File: config.mk
export PLATFORM = ihp-sg13g2
export DESIGN_NAME = corevx_ptw
export DESIGN_NICKNAME = d
export VERILOG_FILES = /design/src/rtl/corevx_ptw_pkg.sv /design/src/rtl/corevx_ptw_pte_check.sv /design/src/rtl/corevx_ptw.sv
export SDC_FILE = /design/constraint.sdc
export NUM_CORES = 1
export LEC_CHECK = 0
export ABC_AREA = 1
export BUFFER_PORTS_ARGS = -buffer_cell sg13g2_buf_4
export CAP_MARGIN = 20
export CORE_ASPECT_RATIO = 0.9
export CORE_UTILIZATION = 50
export CTS_BUF_LIST = sg13g2_buf_8 sg13g2_buf_16
export DETAILED_ROUTE_END_ITERATION = 7
export PLACE_DENSITY = 0.9
export REMOVE_ABC_BUFFERS = 1
export SETUP_SLACK_MARGIN = 0.02
export SYNTH_ARGS = -nofsm -noshare
export SYNTH_HDL_FRONTEND = slang
export SYNTH_SLANG_ARGS = --single-unit
File: constraint.sdc
create_clock -name clk -period 1.6 [get_ports clk]
set_clock_uncertainty 0.15 [all_clocks]
set_input_delay 0 -clock clk [delete_from_list [all_inputs] [get_ports clk]]
set_output_delay 0 -clock clk [all_outputs]
set_load 0.03 [all_outputs]
File: src/rtl/corevx_ptw_pkg.sv
// corevx_ptw_pkg: Sv32 PTE field positions, walker states and address helper.
package corevx_ptw_pkg;
    typedef enum int {
        PTE_V = 0, PTE_R = 1, PTE_W = 2, PTE_X = 3,
        PTE_U = 4, PTE_G = 5, PTE_A = 6, PTE_D = 7
    } pte_bit_t;

    localparam int PPN1_LSB = 20;
    localparam int PPN0_LSB = 10;

    typedef enum logic [1:0] {IDLE, READ, WAIT_DATA, DONE} state_t;

    function automatic logic [33:0] pte_addr(input logic [21:0] ppn, input logic [9:0] idx);
        return {ppn, 12'b0} + {22'b0, idx, 2'b00};
    endfunction
endpackage

File: src/rtl/corevx_ptw_pte_check.sv
// corevx_ptw_pte_check: classifies a fetched PTE as leaf/pointer and flags page faults.
module corevx_ptw_pte_check
    import corevx_ptw_pkg::*;
(
    input  logic [3:0] flags,
    input  logic [9:0] ppn0,
    input  logic       level,
    output logic       leaf,
    output logic       pagefault,
    output logic       misaligned
);
    logic invalid;

    assign invalid    = !flags[PTE_V] || (!flags[PTE_R] && flags[PTE_W]);
    assign leaf       = flags[PTE_R] || flags[PTE_X];
    assign misaligned = leaf && level && ppn0 != '0;
    // a pointer found at level 0 has nowhere left to go
    assign pagefault  = invalid || misaligned || (!leaf && !level);
endmodule

File: src/rtl/corevx_ptw.sv
// corevx_ptw: Sv32 page table walker reading up to two PTEs over a pipelined read port.
module corevx_ptw
    import corevx_ptw_pkg::*;
(
    input  logic        clk,
    input  logic        rst_n,
    input  logic        resolve_request,
    input  logic [19:0] resolve_virtual_address,
    input  logic [21:0] satp_ppn,
    output logic        resolve_done,
    output logic        resolve_pagefault,
    output logic        resolve_accessfault,
    output logic [21:0] resolve_physical_address,
    output logic [7:0]  resolve_access_bits,
    output logic        mem_read,
    output logic [33:0] mem_address,
    input  logic        mem_waitrequest,
    input  logic        mem_readdatavalid,
    input  logic [31:0] mem_readdata,
    input  logic        mem_error
);
    state_t      state;
    logic        level;
    logic [19:0] vpn;
    logic        leaf, pagefault, misaligned, ok;
    logic        unused_bits;

    // RSW bits carry no meaning for the walker; misaligned is folded into pagefault
    assign unused_bits = ^{mem_readdata[9:8], misaligned};
    assign ok = !mem_error && !pagefault;

    corevx_ptw_pte_check u_pte_check (
        .flags      (mem_readdata[3:0]),
        .ppn0       (mem_readdata[PPN1_LSB-1:PPN0_LSB]),
        .level      (level),
        .leaf       (leaf),
        .pagefault  (pagefault),
        .misaligned (misaligned)
    );

    always_ff @(posedge clk or negedge rst_n) begin
        if (!rst_n) begin
            state                    <= IDLE;
            level                    <= 1'b1;
            vpn                      <= '0;
            mem_read                 <= 1'b0;
            mem_address              <= '0;
            resolve_done             <= 1'b0;
            resolve_pagefault        <= 1'b0;
            resolve_accessfault      <= 1'b0;
            resolve_physical_address <= '0;
            resolve_access_bits      <= '0;
        end else begin
            case (state)
                IDLE: if (resolve_request) begin
                    vpn         <= resolve_virtual_address;
                    level       <= 1'b1;
                    mem_read    <= 1'b1;
                    mem_address <= pte_addr(satp_ppn, resolve_virtual_address[19:10]);
                    state       <= READ;
                end
                READ: if (!mem_waitrequest) begin
                    mem_read <= 1'b0;
                    state    <= WAIT_DATA;
                end
                WAIT_DATA: if (mem_readdatavalid) begin
                    if (ok && !leaf) begin
                        level       <= 1'b0;
                        mem_read    <= 1'b1;
                        mem_address <= pte_addr(mem_readdata[31:PPN0_LSB], vpn[9:0]);
                        state       <= READ;
                    end else begin
                        resolve_done             <= 1'b1;
                        resolve_accessfault      <= mem_error;
                        resolve_pagefault        <= !mem_error && pagefault;
                        resolve_physical_address <= !ok ? '0 : level ? {mem_readdata[31:PPN1_LSB], vpn[9:0]}
                                                                     : mem_readdata[31:PPN0_LSB];
                        resolve_access_bits      <= ok ? mem_readdata[PTE_D:PTE_V] : '0;
                        state                    <= DONE;
                    end
                end
                default: begin
                    resolve_done <= 1'b0;
                    state        <= IDLE;
                end
            endcase
        end
    end
endmodule

==> results.md, run 1 <==
* Slowest-stage cell, CP: dlygate4sd3_1
* TAP cells at 0
* Maxcap violations at 0
* Multi-input logic area at 2790 um^2
* Drt drc at 0
* Yosys cell types at 20
* R2r endpoint: mem_address[19]$_DFFE_PN0P_
* Placed Cells at 638
* # port buffers at 143
* Max-fanout violation count at 1
* Slew Limit Headroom at 89.5%
* Worst stage delay on the critical path at 0.36 ns
* Largest family of logic cells by synthesized area: simple AND/OR/NAND/NOR gates
* Hold depth at 8
* Simple-gate area share of the yosys netlist at 24.8%
* 1st-pass router iterations at 5
* Yosys reg bits at 79
* I/O pin total at 148
* Worst-margin pin slew at 0.264 ns
* Critical path arrival at 1.59 ns
* Leading area contributor after synthesis: dfrbpq_1
* Leakage power at 272 nW
* FMAX at 639 MHz
* Violated checks: fanout limit
* Sequential fraction of the synthesis area at 53.9%
* Crit-path cells: dlygate4sd3_1 > buf_4 > nor2_2 > a21oi_2 > nand2_1 > inv_1 > nand2_2 > nor2_2 > nand4_1 > buf_2 > nand2_2 > buf_1 > nand2_1 > nand2_1
* Critical Path Source Type: primary input
* Die Ht at 149 um
* Cell Rows at 29
* Final net count at 834
* Kind of critical path: in -> reg
* Root Buffer: buf_8
* Commonest non-fill, non-tap cells in the layout: nand2_1 (152), buf_4 (146), dlygate4sd3_1 (88)
* Crit path buffers/inverters at 5
* Htree depth at 4
* CP Capture Type: register
* Multiplexer share of the synthesized area at 4.55%
* Register Area at 3870 um^2
* First-pass GRT wire length at 33700 um
* Routed via count at 4525
* Post-Layout Cell Count at 753
* Tot GR Track Use at 12.7%
* Power Dens Cells at 770 nW/um^2
* Util after Layout at 85.1%
* Stages on the worst setup path at 14
* CTS buffer count at 17
* Clock transition at the registers of the reported paths at 0.03 ns
* Post-route ant nets at 0
* Hold Crit Class: in -> reg
* # fillers at 425
* Max Fanout on Critical Path at 7
* DR iter-0 viols at 401
* R2R depth at 11
* Top post-synthesis cells by area: dfrbpq_1 (54%), nand2_1 (15%), o21ai_1 (6.6%)
* Worst VDD drop at 28400 uV
* Post-synthesis compound-gate area fraction at 9.28%
* Avg Inst Size Synth at 15.7 um^2
* GRT overflow at 0
* Synth top area share at 53.9%
* Vias per inst at 6.01
* Overall power at 9.03 mW
* DP HPWL at 14200 um
* Vias in the first global route at 4474
* Post-Syn Area at 7180 um^2
* Horiz. Die Dim at 161 um
* Synth Warn # at 1
* Mapped Cells at 457
* Slew Limit Fails at 0
* Commonest non-fill, non-tap cell in the layout: nand2_1
* Status: finished, violations left
* Final Hold Fails at 0
* Skew-Pair Late Insertion Delay at 0.29 ns
* Initial Util at 52.1%
* CTS tree: built
* Worst Hold End: resolve_access_bits[0]$_DFFE_PN0P_
* Post-synthesis xor/xnor area fraction at 0%
* Most used cell, CP: nand2_1
* Wire per inst at 29.7 um
* RePlAce Congestion at 0.532
* Min cycle time layout at 1.56 ns
* Pin count of the biggest net entering global routing at 17
* # clock sinks at 79
* # setup viols final at 0
* CP delay by family, top: buffers and inverters
* CP required at 1.62 ns
* FF-to-FF setup slack at 0.05 ns
* Final WL at 22300 um
* Final period util at 97.7%
* Share of cells above drive strength 1 at 26.0%
* Initial antenna violation count at 0
* Area grow syn2layout at 63.5%
* Core area at 13800 um^2
* Diodes inserted at 0
* Clock buffer depth at 2
* Worst r2r src: level$_DFFE_PN1P_
* Die ar. at 24000 um^2
* Top FF cell, synth: dfrbpq_1
* Beginning of the worst hold path: mem_readdata[17]
==> state kept, by name, indices dropped and copies added, names as in the netlist <==
| signal | count |
|---|---|
| level | 1 |
| mem_address | 32 |
| mem_read | 1 |
| resolve_access_bits | 8 |
| resolve_accessfault | 1 |
| resolve_done | 1 |
| resolve_pagefault | 1 |
| resolve_physical_address | 22 |
| state | 2 |
| vpn | 10 |
==> what timing repair did <==
action | 4_1_cts | 5_1_grt
setup buffers | 0 | 9
gates resized for setup | 0 | 14
hold buffers | 88 | 0
endpoints found under the setup margin | 0 | 66
endpoints found under the hold margin | 88 | 0
==> cells by family after synthesis <==
| group | Yosys count |
|---|---|
| multiplexers | 18 |
| flip-flops | 79 |
| other | 1 |
| buffers and inverters | 58 |
| AND/OR/NAND/NOR | 228 |
| AO/OA/AOI/OAI | 73 |
==> routing by layer <==
layer   wire length (um)  GRT usage (%)  share of wire (%)
Metal2             12100           35.4                 54
Metal4              1410           1.31                6.3
Metal3              8800           16.7                 39
Metal5                48              0               0.21
==> final cells by class <==
type,count,share of cell area (%)
multi-input combinational,319,23.7
clock buffer,17,6.38
clock inverter,1,0.0464
sequential,79,33.0
inverter,27,1.27
timing repair buffer,308,35.4
tie,2,0.124
==> stage by stage <==
| stage | hold WS, ns | setup TNS, ns | instance area, um^2 | setup WS (ns) |
|---|---|---|---|---|
| 6_report | 0.0558 | 0 | 11700 | 0.0360 |
| 5_1_grt | 0.108 | -0.247 | 11700 | -0.0383 |
| 4_1_cts | 0.00683 | 0 | 11600 | 0.0510 |
| 3_5_place_dp | 0.0176 | 0 | 9430 | 0.00172 |
| 3_3_place_gp | 0.0162 | 0 | 9430 | 0.0762 |
| 2_1_floorplan | -0.0530 | -114.90 | 6810 | -2.12 |
==> report_power, final <==
group	internal (mW)	switching [mW]
combinational	1.33	1.66
sequential	3.63	0.266
clock	1.50	0.649
total	6.46	2.57
==> how the worst max path moves through the flow <==
stage                                                     to            startpoint  slack, ns
finish                           mem_address[19]$_DFFE_PN0P_       mem_readdata[3]       0.04
global placement    resolve_physical_address[16]$_DFFE_PN0P_      mem_readdata[19]       0.08
CTS                 resolve_physical_address[15]$_DFFE_PN0P_       mem_readdata[3]       0.05
global route                     mem_address[19]$_DFFE_PN0P_       mem_readdata[3]      -0.04
detailed placement  resolve_physical_address[20]$_DFFE_PN0P_      mem_readdata[19]      0.002
floorplan                 resolve_access_bits[0]$_DFFE_PN0P_  state[1]$_DFFE_PN0P_      -2.12
==> worst min-delay path, stage by stage <==
cell     delay, ns
buf_4         0.07
nor2_2        0.03
nand2_1       0.03
nor2b_1       0.04
nand2_1       0.07
a21oi_1       0.10
nand2_1       0.04
o21ai_1       0.07
==> cells in the mapped netlist (4+ instances only) <==
| cell type | instances |
|---|---|
| a21oi_1 | 19 |
| buf_1 | 17 |
| buf_2 | 4 |
| buf_8 | 8 |
| dfrbpq_1 | 79 |
| inv_1 | 26 |
| mux2_1 | 18 |
| nand2_1 | 153 |
| nand2_2 | 11 |
| nand3_1 | 34 |
| nor2_1 | 22 |
| nor2_2 | 4 |
| o21ai_1 | 52 |
No activity file was read; power rests on OpenSTA's default activity.
==> run 2: changes to the inputs <==
--- a/config.mk
+++ b/config.mk
@@ -7,3 +7,2 @@
 export LEC_CHECK = 0
-export ABC_AREA = 1
 export BUFFER_PORTS_ARGS = -buffer_cell sg13g2_buf_4
@@ -14,3 +13,4 @@
 export DETAILED_ROUTE_END_ITERATION = 7
-export PLACE_DENSITY = 0.9
+export GPL_TIMING_DRIVEN = 0
+export PLACE_DENSITY = 0.91
 export REMOVE_ABC_BUFFERS = 1
==> constraint.sdc (replaced) <==
create_clock -name clk -period 1.6 [get_ports clk]
set_clock_uncertainty 0.15 [all_clocks]
set_input_delay 0.24 -clock clk [delete_from_list [all_inputs] [get_ports clk]]
set_output_delay 0.24 -clock clk [all_outputs]
set_load 0.03 [all_outputs]
==> results.md, run 2 <==
* Final Hold Fails at 0
* CTS tree: built
* Hold depth at 3
* Die Ht at 145 um
* # port buffers at 143
* 1st-pass router iterations at 4
* Synth top area share at 57.5%
* Slowest-stage cell, CP: nor4_2
* Area grow syn2layout at 51.9%
* Root Buffer: buf_8
* DR WL Metal4 at 305 um
* Core area at 12900 um^2
* Most flops, register: mem_address
* Vias per inst at 5.87
* Metal2 Routed Length at 10300 um
* Dpl cell area at 8850 um^2
* Top FF cell, synth: dfrbpq_1
* Worst-margin pin slew at 0.272 ns
* Synth Warn # at 1
* Crit path buffers/inverters at 4
* Leading area contributor after synthesis: dfrbpq_1
* Metal3 routed WL at 6930 um
* Clock transition at the registers of the reported paths at 0.03 ns
* Final net count at 585
* Beginning of the worst hold path: mem_waitrequest
* Share of cells above drive strength 1 at 35.9%
* Sequential fraction of the synthesis area at 57.5%
* Critical Path Source Type: register
* Min cycle time layout at 1.49 ns
* Drt drc at 0
* Clock buffer depth at 2
* RePlAce Congestion at 0.527
* Kind of critical path: reg -> reg
* Critical path arrival at 1.52 ns
* # clock sinks at 79
* Status: finished, violations left
* Cell Rows at 28
* CTS buffer count at 17
* Tot GR Track Use at 10.3%
* Yosys reg bits at 79
* Min Hold Slack at 0.0203 ns
* Initial antenna violation count at 0
* Skew-Pair Late Insertion Delay at 0.29 ns
* Post-Syn Area at 6740 um^2
* Violated checks: fanout limit
* R2R depth at 8
* # setup viols final at 0
* Hold Crit Class: in -> reg
* Leakage power at 283 nW
* Htree depth at 4
* Commonest non-fill, non-tap cells in the layout: buf_4 (149), mux2_1 (85), dfrbpq_1 (77)
* Vias in the first global route at 3306
* R2r endpoint: mem_address[24]$_DFFE_PN0P_
* DR iter-0 viols at 148
* Crit-path cells: buf_8 > nor4_2 > buf_1 > and2_2 > a21oi_2 > buf_8 > buf_4 > mux2_1
* Die ar. at 22800 um^2
* Avg Inst Size Synth at 23.5 um^2
* Top sig layer: Metal4
* Worst Hold End: state[1]$_DFFE_PN0P_
* I/O pin total at 148
* Final period util at 93.4%
* Max-fanout violation count at 1
* Regs by FF count: mem_address: 32 flops, resolve_physical_address: 22 flops, vpn: 10 flops
* First-pass GRT wire length at 25800 um
* Unrepaired setup endpoints after global routing: true
* Util after Layout at 79.3%
* Wire per inst at 34.7 um
* Most used cell, CP: buf_8
* FF-to-FF setup slack at 0.11 ns
* Commonest non-fill, non-tap cell in the layout: buf_4
* Most frequent cell after synthesis: mux2_1
* Maxcap violations at 0
* Top post-synthesis cells by area: dfrbpq_1 (57%), mux2_1 (23%), a21o_1 (5.8%)
* Horiz. Die Dim at 157 um
* Slew Limit Headroom at 89.2%
* Diodes inserted at 0
* FMAX at 669 MHz
* Max FFs per register at 32
* Worst stage delay on the critical path at 0.21 ns
* Post-route design area at 10200 um^2
* Max Fanout on Critical Path at 8
* Post-route ant nets at 0
* Yosys cell types at 26
* TAP cells at 0
* Power Dens Cells at 917 nW/um^2
* CP delay by family, top: buffers and inverters
* Routed via count at 2956
* DP HPWL at 13300 um
* Slew Limit Fails at 0
* Worst VDD drop at 23800 uV
* Worst r2r src: level$_DFFE_PN1P_
* Mapped Cells at 287
* Pin count of the biggest net entering global routing at 17
* GRT overflow at 0
* Synth cell count leaders: mux2_1 (85), dfrbpq_1 (79), a21o_1 (31)
* CP required at 1.62 ns
* Final WL at 17500 um
* CP Capture Type: register
* Initial Util at 52.2%
-- run 2: cell count changes in the layout (fill, tap and decap cells not counted), moves of 20 or more --
cell,previous run,this run
dlygate4sd3_1,88,31
o21ai_1,52,8
nor2_1,21,1
nand2_1,152,5
and2_1,0,28
a21o_1,0,30
nand3_1,34,3
inv_1,27,7
buf_1,61,27
mux2_1,18,85
-- run 2: per-layer routing --
| metal | global-route usage [%] | vias up |
|---|---|---|
| Metal5 | 0 | - |
| Metal3 | 14.6 | 40 |
| Metal1 | - | 1514 |
| Metal2 | 27.8 | 1402 |
| Metal4 | 0.154 | 0 |
-- run 2: where the power goes --
| part | total (mW) | switching [mW] | internal (mW) |
|---|---|---|---|
| clock | 2.13 | 0.637 | 1.50 |
| combinational | 3.10 | 1.44 | 1.66 |
| sequential | 4.15 | 0.351 | 3.80 |
| total | 9.38 | 2.43 | 6.95 |
-- run 2: logic make-up (layout without fill, tap and decap cells) --
kind of cell / Yosys count / after routing / share of synthesized area (%)
AO/OA/AOI/OAI: 47 / 47 / 8.27
buffers and inverters: 24 / 240 / 4.15
flip-flops: 79 / 79 / 57.5
multiplexers: 85 / 85 / 22.9
other: 1 / 2 / 0.108
AND/OR/NAND/NOR: 51 / 51 / 7.11
-- run 2: worst max-delay path by stage --
stage | cells past startpoint | slack (ns) | to | startpoint
finish | 8 | 0.11 | mem_address[24]$_DFFE_PN0P_ | level$_DFFE_PN1P_
detailed placement | 8 | -0.45 | resolve_physical_address[13]$_DFFE_PN0P_ | mem_readdata[15]
global placement | 5 | -1.39 | resolve_physical_address[13]$_DFFE_PN0P_ | mem_readdata[15]
CTS | 8 | 0.01 | mem_address[10]$_DFFE_PN0P_ | level$_DFFE_PN1P_
floorplan | 4 | -0.29 | resolve_physical_address[0]$_DFFE_PN0P_ | mem_readdata[19]
global route | 8 | 0.004 | resolve_physical_address[13]$_DFFE_PN0P_ | level$_DFFE_PN1P_
-- run 2: area by class of cell --
type,instances,area (um^2)
clock buffers,17,749
clock inverters,1,5.44
fillers,464,2670
inverters,6,32.7
multi-input cells,183,2580
flip-flops and latches,79,3870
tie cells,2,14.5
repair buffers,216,2980
-- run 2: worst min-delay path, cell delays in order --
cell and delay (ns):
buf_4 0.07, nand2b_1 0.07, o21ai_1 0.05
-- run 2: per-stage QoR --
stage          total power [mW]  setup slack [ns]  cells  setup TNS, ns
3_3_place_gp               7.03             -1.39    413         -65.40
3_5_place_dp               7.13            -0.452    451         -14.06
2_1_floorplan              5.82            -0.288    270         -11.74
6_report                   9.38             0.105    504              0
4_1_cts                    9.35            0.0120    503              0
5_1_grt                    9.71           0.00446    504              0
-- run 2: timing repair --
item / 4_1_cts / 5_1_grt
endpoints found under the setup margin: 60 / 55
pin swaps: 2 / 3
endpoints found under the hold margin: 30 / 1
gates resized for setup: 14 / 14
cloned: 0 / 0
hold buffers: 30 / 1
setup buffers: 5 / 1
==> run 3: changes to the inputs <==
PLACE_DENSITY = 0.9   (was 0.91)
SLEW_MARGIN = 20   (was not set)
SYNTH_HIERARCHICAL = 1   (was not set)
==> results.md, run 3 <==
* Kind of critical path: in -> reg
* Final Hold Fails at 0
* Avg Inst Size Synth at 23.5 um^2
* Worst-margin pin slew at 0.277 ns
* CP Capture Type: register
* R2R depth at 12
* # setup viols final at 1
* Leakage power at 316 nW
* FMAX at 621 MHz
* Top FF cell, synth: dfrbpq_1
* CTS tree: built
* Clock transition at the registers of the reported paths at 0.03 ns
* Pin count of the biggest net entering global routing at 17
* # port buffers at 143
* Tot GR Track Use at 9.88%
* Drt drc at 0
* Max FFs per register at 32
* Diodes inserted at 0
* Final WL at 17400 um
* Worst stage delay on the critical path at 0.15 ns
* Routed via count at 2969
* Root Buffer: buf_8
* GRT overflow at 0
* Final setup TNS at -0.00976 ns
* Most used cell, CP: buf_16
* Status: finished, violations left
* Slew Limit Headroom at 88.9%
* Htree depth at 4
* I/O pin total at 148
* Post-route setup slack at -0.00976 ns
* First-pass GRT wire length at 25600 um
* Post-route ant nets at 0
* Final net count at 590
* Yosys cell types at 27
* Cell Rows at 29
* Vias per inst at 5.83
* Post-Layout Cell Count at 509
* Post-Syn Area at 6990 um^2
* R2r endpoint: resolve_access_bits[5]$_DFFE_PN0P_
* Worst r2r src: level$_DFFE_PN1P_
* TAP cells at 0
* Clock buffer depth at 2
* CP required at 1.62 ns
* FF-to-FF setup slack at 0.01 ns
* CP endpoint: mem_address[15]$_DFFE_PN0P_
* Commonest non-fill, non-tap cells in the layout: buf_4 (142), mux2_1 (107), dfrbpq_1 (78)
* Regs by FF count: mem_address: 32 flops, resolve_physical_address: 22 flops, vpn: 10 flops
* Synth Warn # at 4
* Critical Path Source Type: primary input
* Initial antenna violation count at 0
* Util after Layout at 77.9%
* Most flops, register: mem_address
* Crit-path cells: buf_16 > nor4_2 > nand3_1 > and3_1 > or2_1 > buf_2 > nor4_2 > a22oi_1 > buf_4 > buf_16 > buf_16 > mux2_1
* P_int at 6.85 mW
* Core area at 13600 um^2
* Sequential share of power at 43.7%
* Power Dens Cells at 855 nW/um^2
* Critical path arrival at 1.63 ns
* Vias in the first global route at 3285
* Maxcap violations at 0
* Comb pwr share at 32.8%
* Final period util at 101%
* Share of cells above drive strength 1 at 38.5%
* Sequential fraction of the synthesis area at 55.4%
* Top post-synthesis cells by area: dfrbpq_1 (55%), mux2_1 (28%), and2_1 (2.7%)
* RePlAce Congestion at 0.534
* Leading area contributor after synthesis: dfrbpq_1
* Horiz. Die Dim at 160 um
* Critical Path Start: mem_readdata[15]
* DR iter-0 viols at 141
* 1st-pass router iterations at 4
* Most frequent cell after synthesis: mux2_1
* Synth cell count leaders: mux2_1 (107), dfrbpq_1 (79), and2_1 (21)
* Placed Cells at 458
* Slowest-stage cell, CP: nor4_2
* Net Sw Frac at 24.5%
* Max-fanout violation count at 1
* Commonest non-fill, non-tap cell in the layout: buf_4
* Initial Util at 51.3%
* Die ar. at 23500 um^2
* Synth top area share at 55.4%
* Die Ht at 147 um
* Violated checks: fanout limit, setup timing
* Unrepaired setup endpoints after global routing: true
* Area grow syn2layout at 51.8%
* Slew Limit Fails at 0
* Clock share of power at 23.6%
* Wire per inst at 34.1 um
* # clock sinks at 79
* Max Fanout on Critical Path at 8
* DP HPWL at 13100 um
* Mapped Cells at 297
* Yosys reg bits at 79
* Skew-Pair Late Insertion Delay at 0.29 ns
* Psw at 2.23 mW
* Min cycle time layout at 1.61 ns
* CTS buffer count at 17
* Worst VDD drop at 32100 uV
* Hold Crit Class: in -> reg
-- run 3: cell count changes after synthesis, sizes merged, moves of 3 or more --
| cell | before | now |
|---|---|---|
| a21oi | 5 | 11 |
| and2 | 29 | 21 |
| nand2 | 5 | 12 |
| mux2 | 85 | 107 |
| or2 | 0 | 3 |
| nand2b | 3 | 11 |
| a21o | 31 | 0 |
| nor2 | 1 | 5 |
-- run 3: metal layers --
layer	wire (um)	up-vias	GRT usage [%]
Metal1	-	1526	-
Metal2	9730	1374	26.1
Metal3	7260	69	14.9
Metal4	388	0	0
Metal5	0	-	0
-- run 3: cells by family (layout without fill, tap and decap cells) --
family | Yosys count | after routing | synth area share [%]
AOI/OAI and AO/OA | 20 | 20 | 2.67
buffers and inverters | 26 | 237 | 5.48
DFF | 79 | 79 | 55.4
other | 1 | 2 | 0.104
muxes | 107 | 107 | 27.8
and+or+nand+nor | 64 | 64 | 8.59
-- run 3: repair_timing --
action | CTS | global route
cloned | 0 | 0
endpoints found under the hold margin | 12 | 0
setup endpoints to repair | 64 | 61
gates resized for setup | 38 | 29
setup buffers | 13 | 13
hold buffers | 12 | 0
pin swaps | 7 | 8
-- run 3: worst min-delay path by stage --
stage                                         from                               to  slack (ns)  depth (start not counted)
after CTS                                mem_error  resolve_accessfault$_DFFE_PN0P_        0.01                          2
after floorplan               state[0]$_DFFE_PN0P_             mem_read$_DFFE_PN0P_        0.16                          1
final                                    mem_error  resolve_accessfault$_DFFE_PN0P_        0.02                          2
after global placement    resolve_done$_DFFE_PN0P_         resolve_done$_DFFE_PN0P_        0.14                          2
after detailed placement  resolve_done$_DFFE_PN0P_         resolve_done$_DFFE_PN0P_        0.14                          2
after global routing                     mem_error  resolve_accessfault$_DFFE_PN0P_        0.02                          2
-- run 3: stage by stage --
step / cell area (um^2) / hold WS [ns] / setup slack (ns) / total power, mW
6_report: 10600 / 0.0229 / -0.00976 / 9.07
5_1_grt: 10600 / 0.0168 / -0.0791 / 9.41
4_1_cts: 10200 / 0.0108 / 0.0110 / 8.88
3_5_place_dp: 8990 / 0.142 / -0.679 / 6.58
3_3_place_gp: 8720 / 0.140 / -1.56 / 6.57
2_1_floorplan: 6650 / 0.156 / -0.752 / 5.48
-- run 3: cell type report --
class / count / area [um^2]
clock buffer: 17 / 749
fill: 478 / 3020
clock inverter: 1 / 5.44
tie: 2 / 14.5
timing repair buffer: 213 / 3180
inverter: 6 / 38.1
multi-input combinational: 191 / 2750
sequential: 79 / 3870
-- run 3: worst max-delay path, delay by kind of cell --
| family | cells | cell delay, ns |
|---|---|---|
| compound gates | 1 | 0.11 |
| buf+inv | 5 | 0.44 |
| mux | 1 | 0.14 |
| simple gates | 5 | 0.70 |
-- run 3: power groups by stage --
| stage | clock network (mW) | registers (mW) | logic (mW) |
|---|---|---|---|
| 2_1_floorplan | 0 | 4.39 | 1.09 |
| 3_3_place_gp | 0 | 3.95 | 2.62 |
| 3_5_place_dp | 0 | 3.97 | 2.61 |
| 4_1_cts | 2.14 | 3.96 | 2.78 |
| 5_1_grt | 2.23 | 4.03 | 3.15 |
| 6_report | 2.14 | 3.96 | 2.97 |
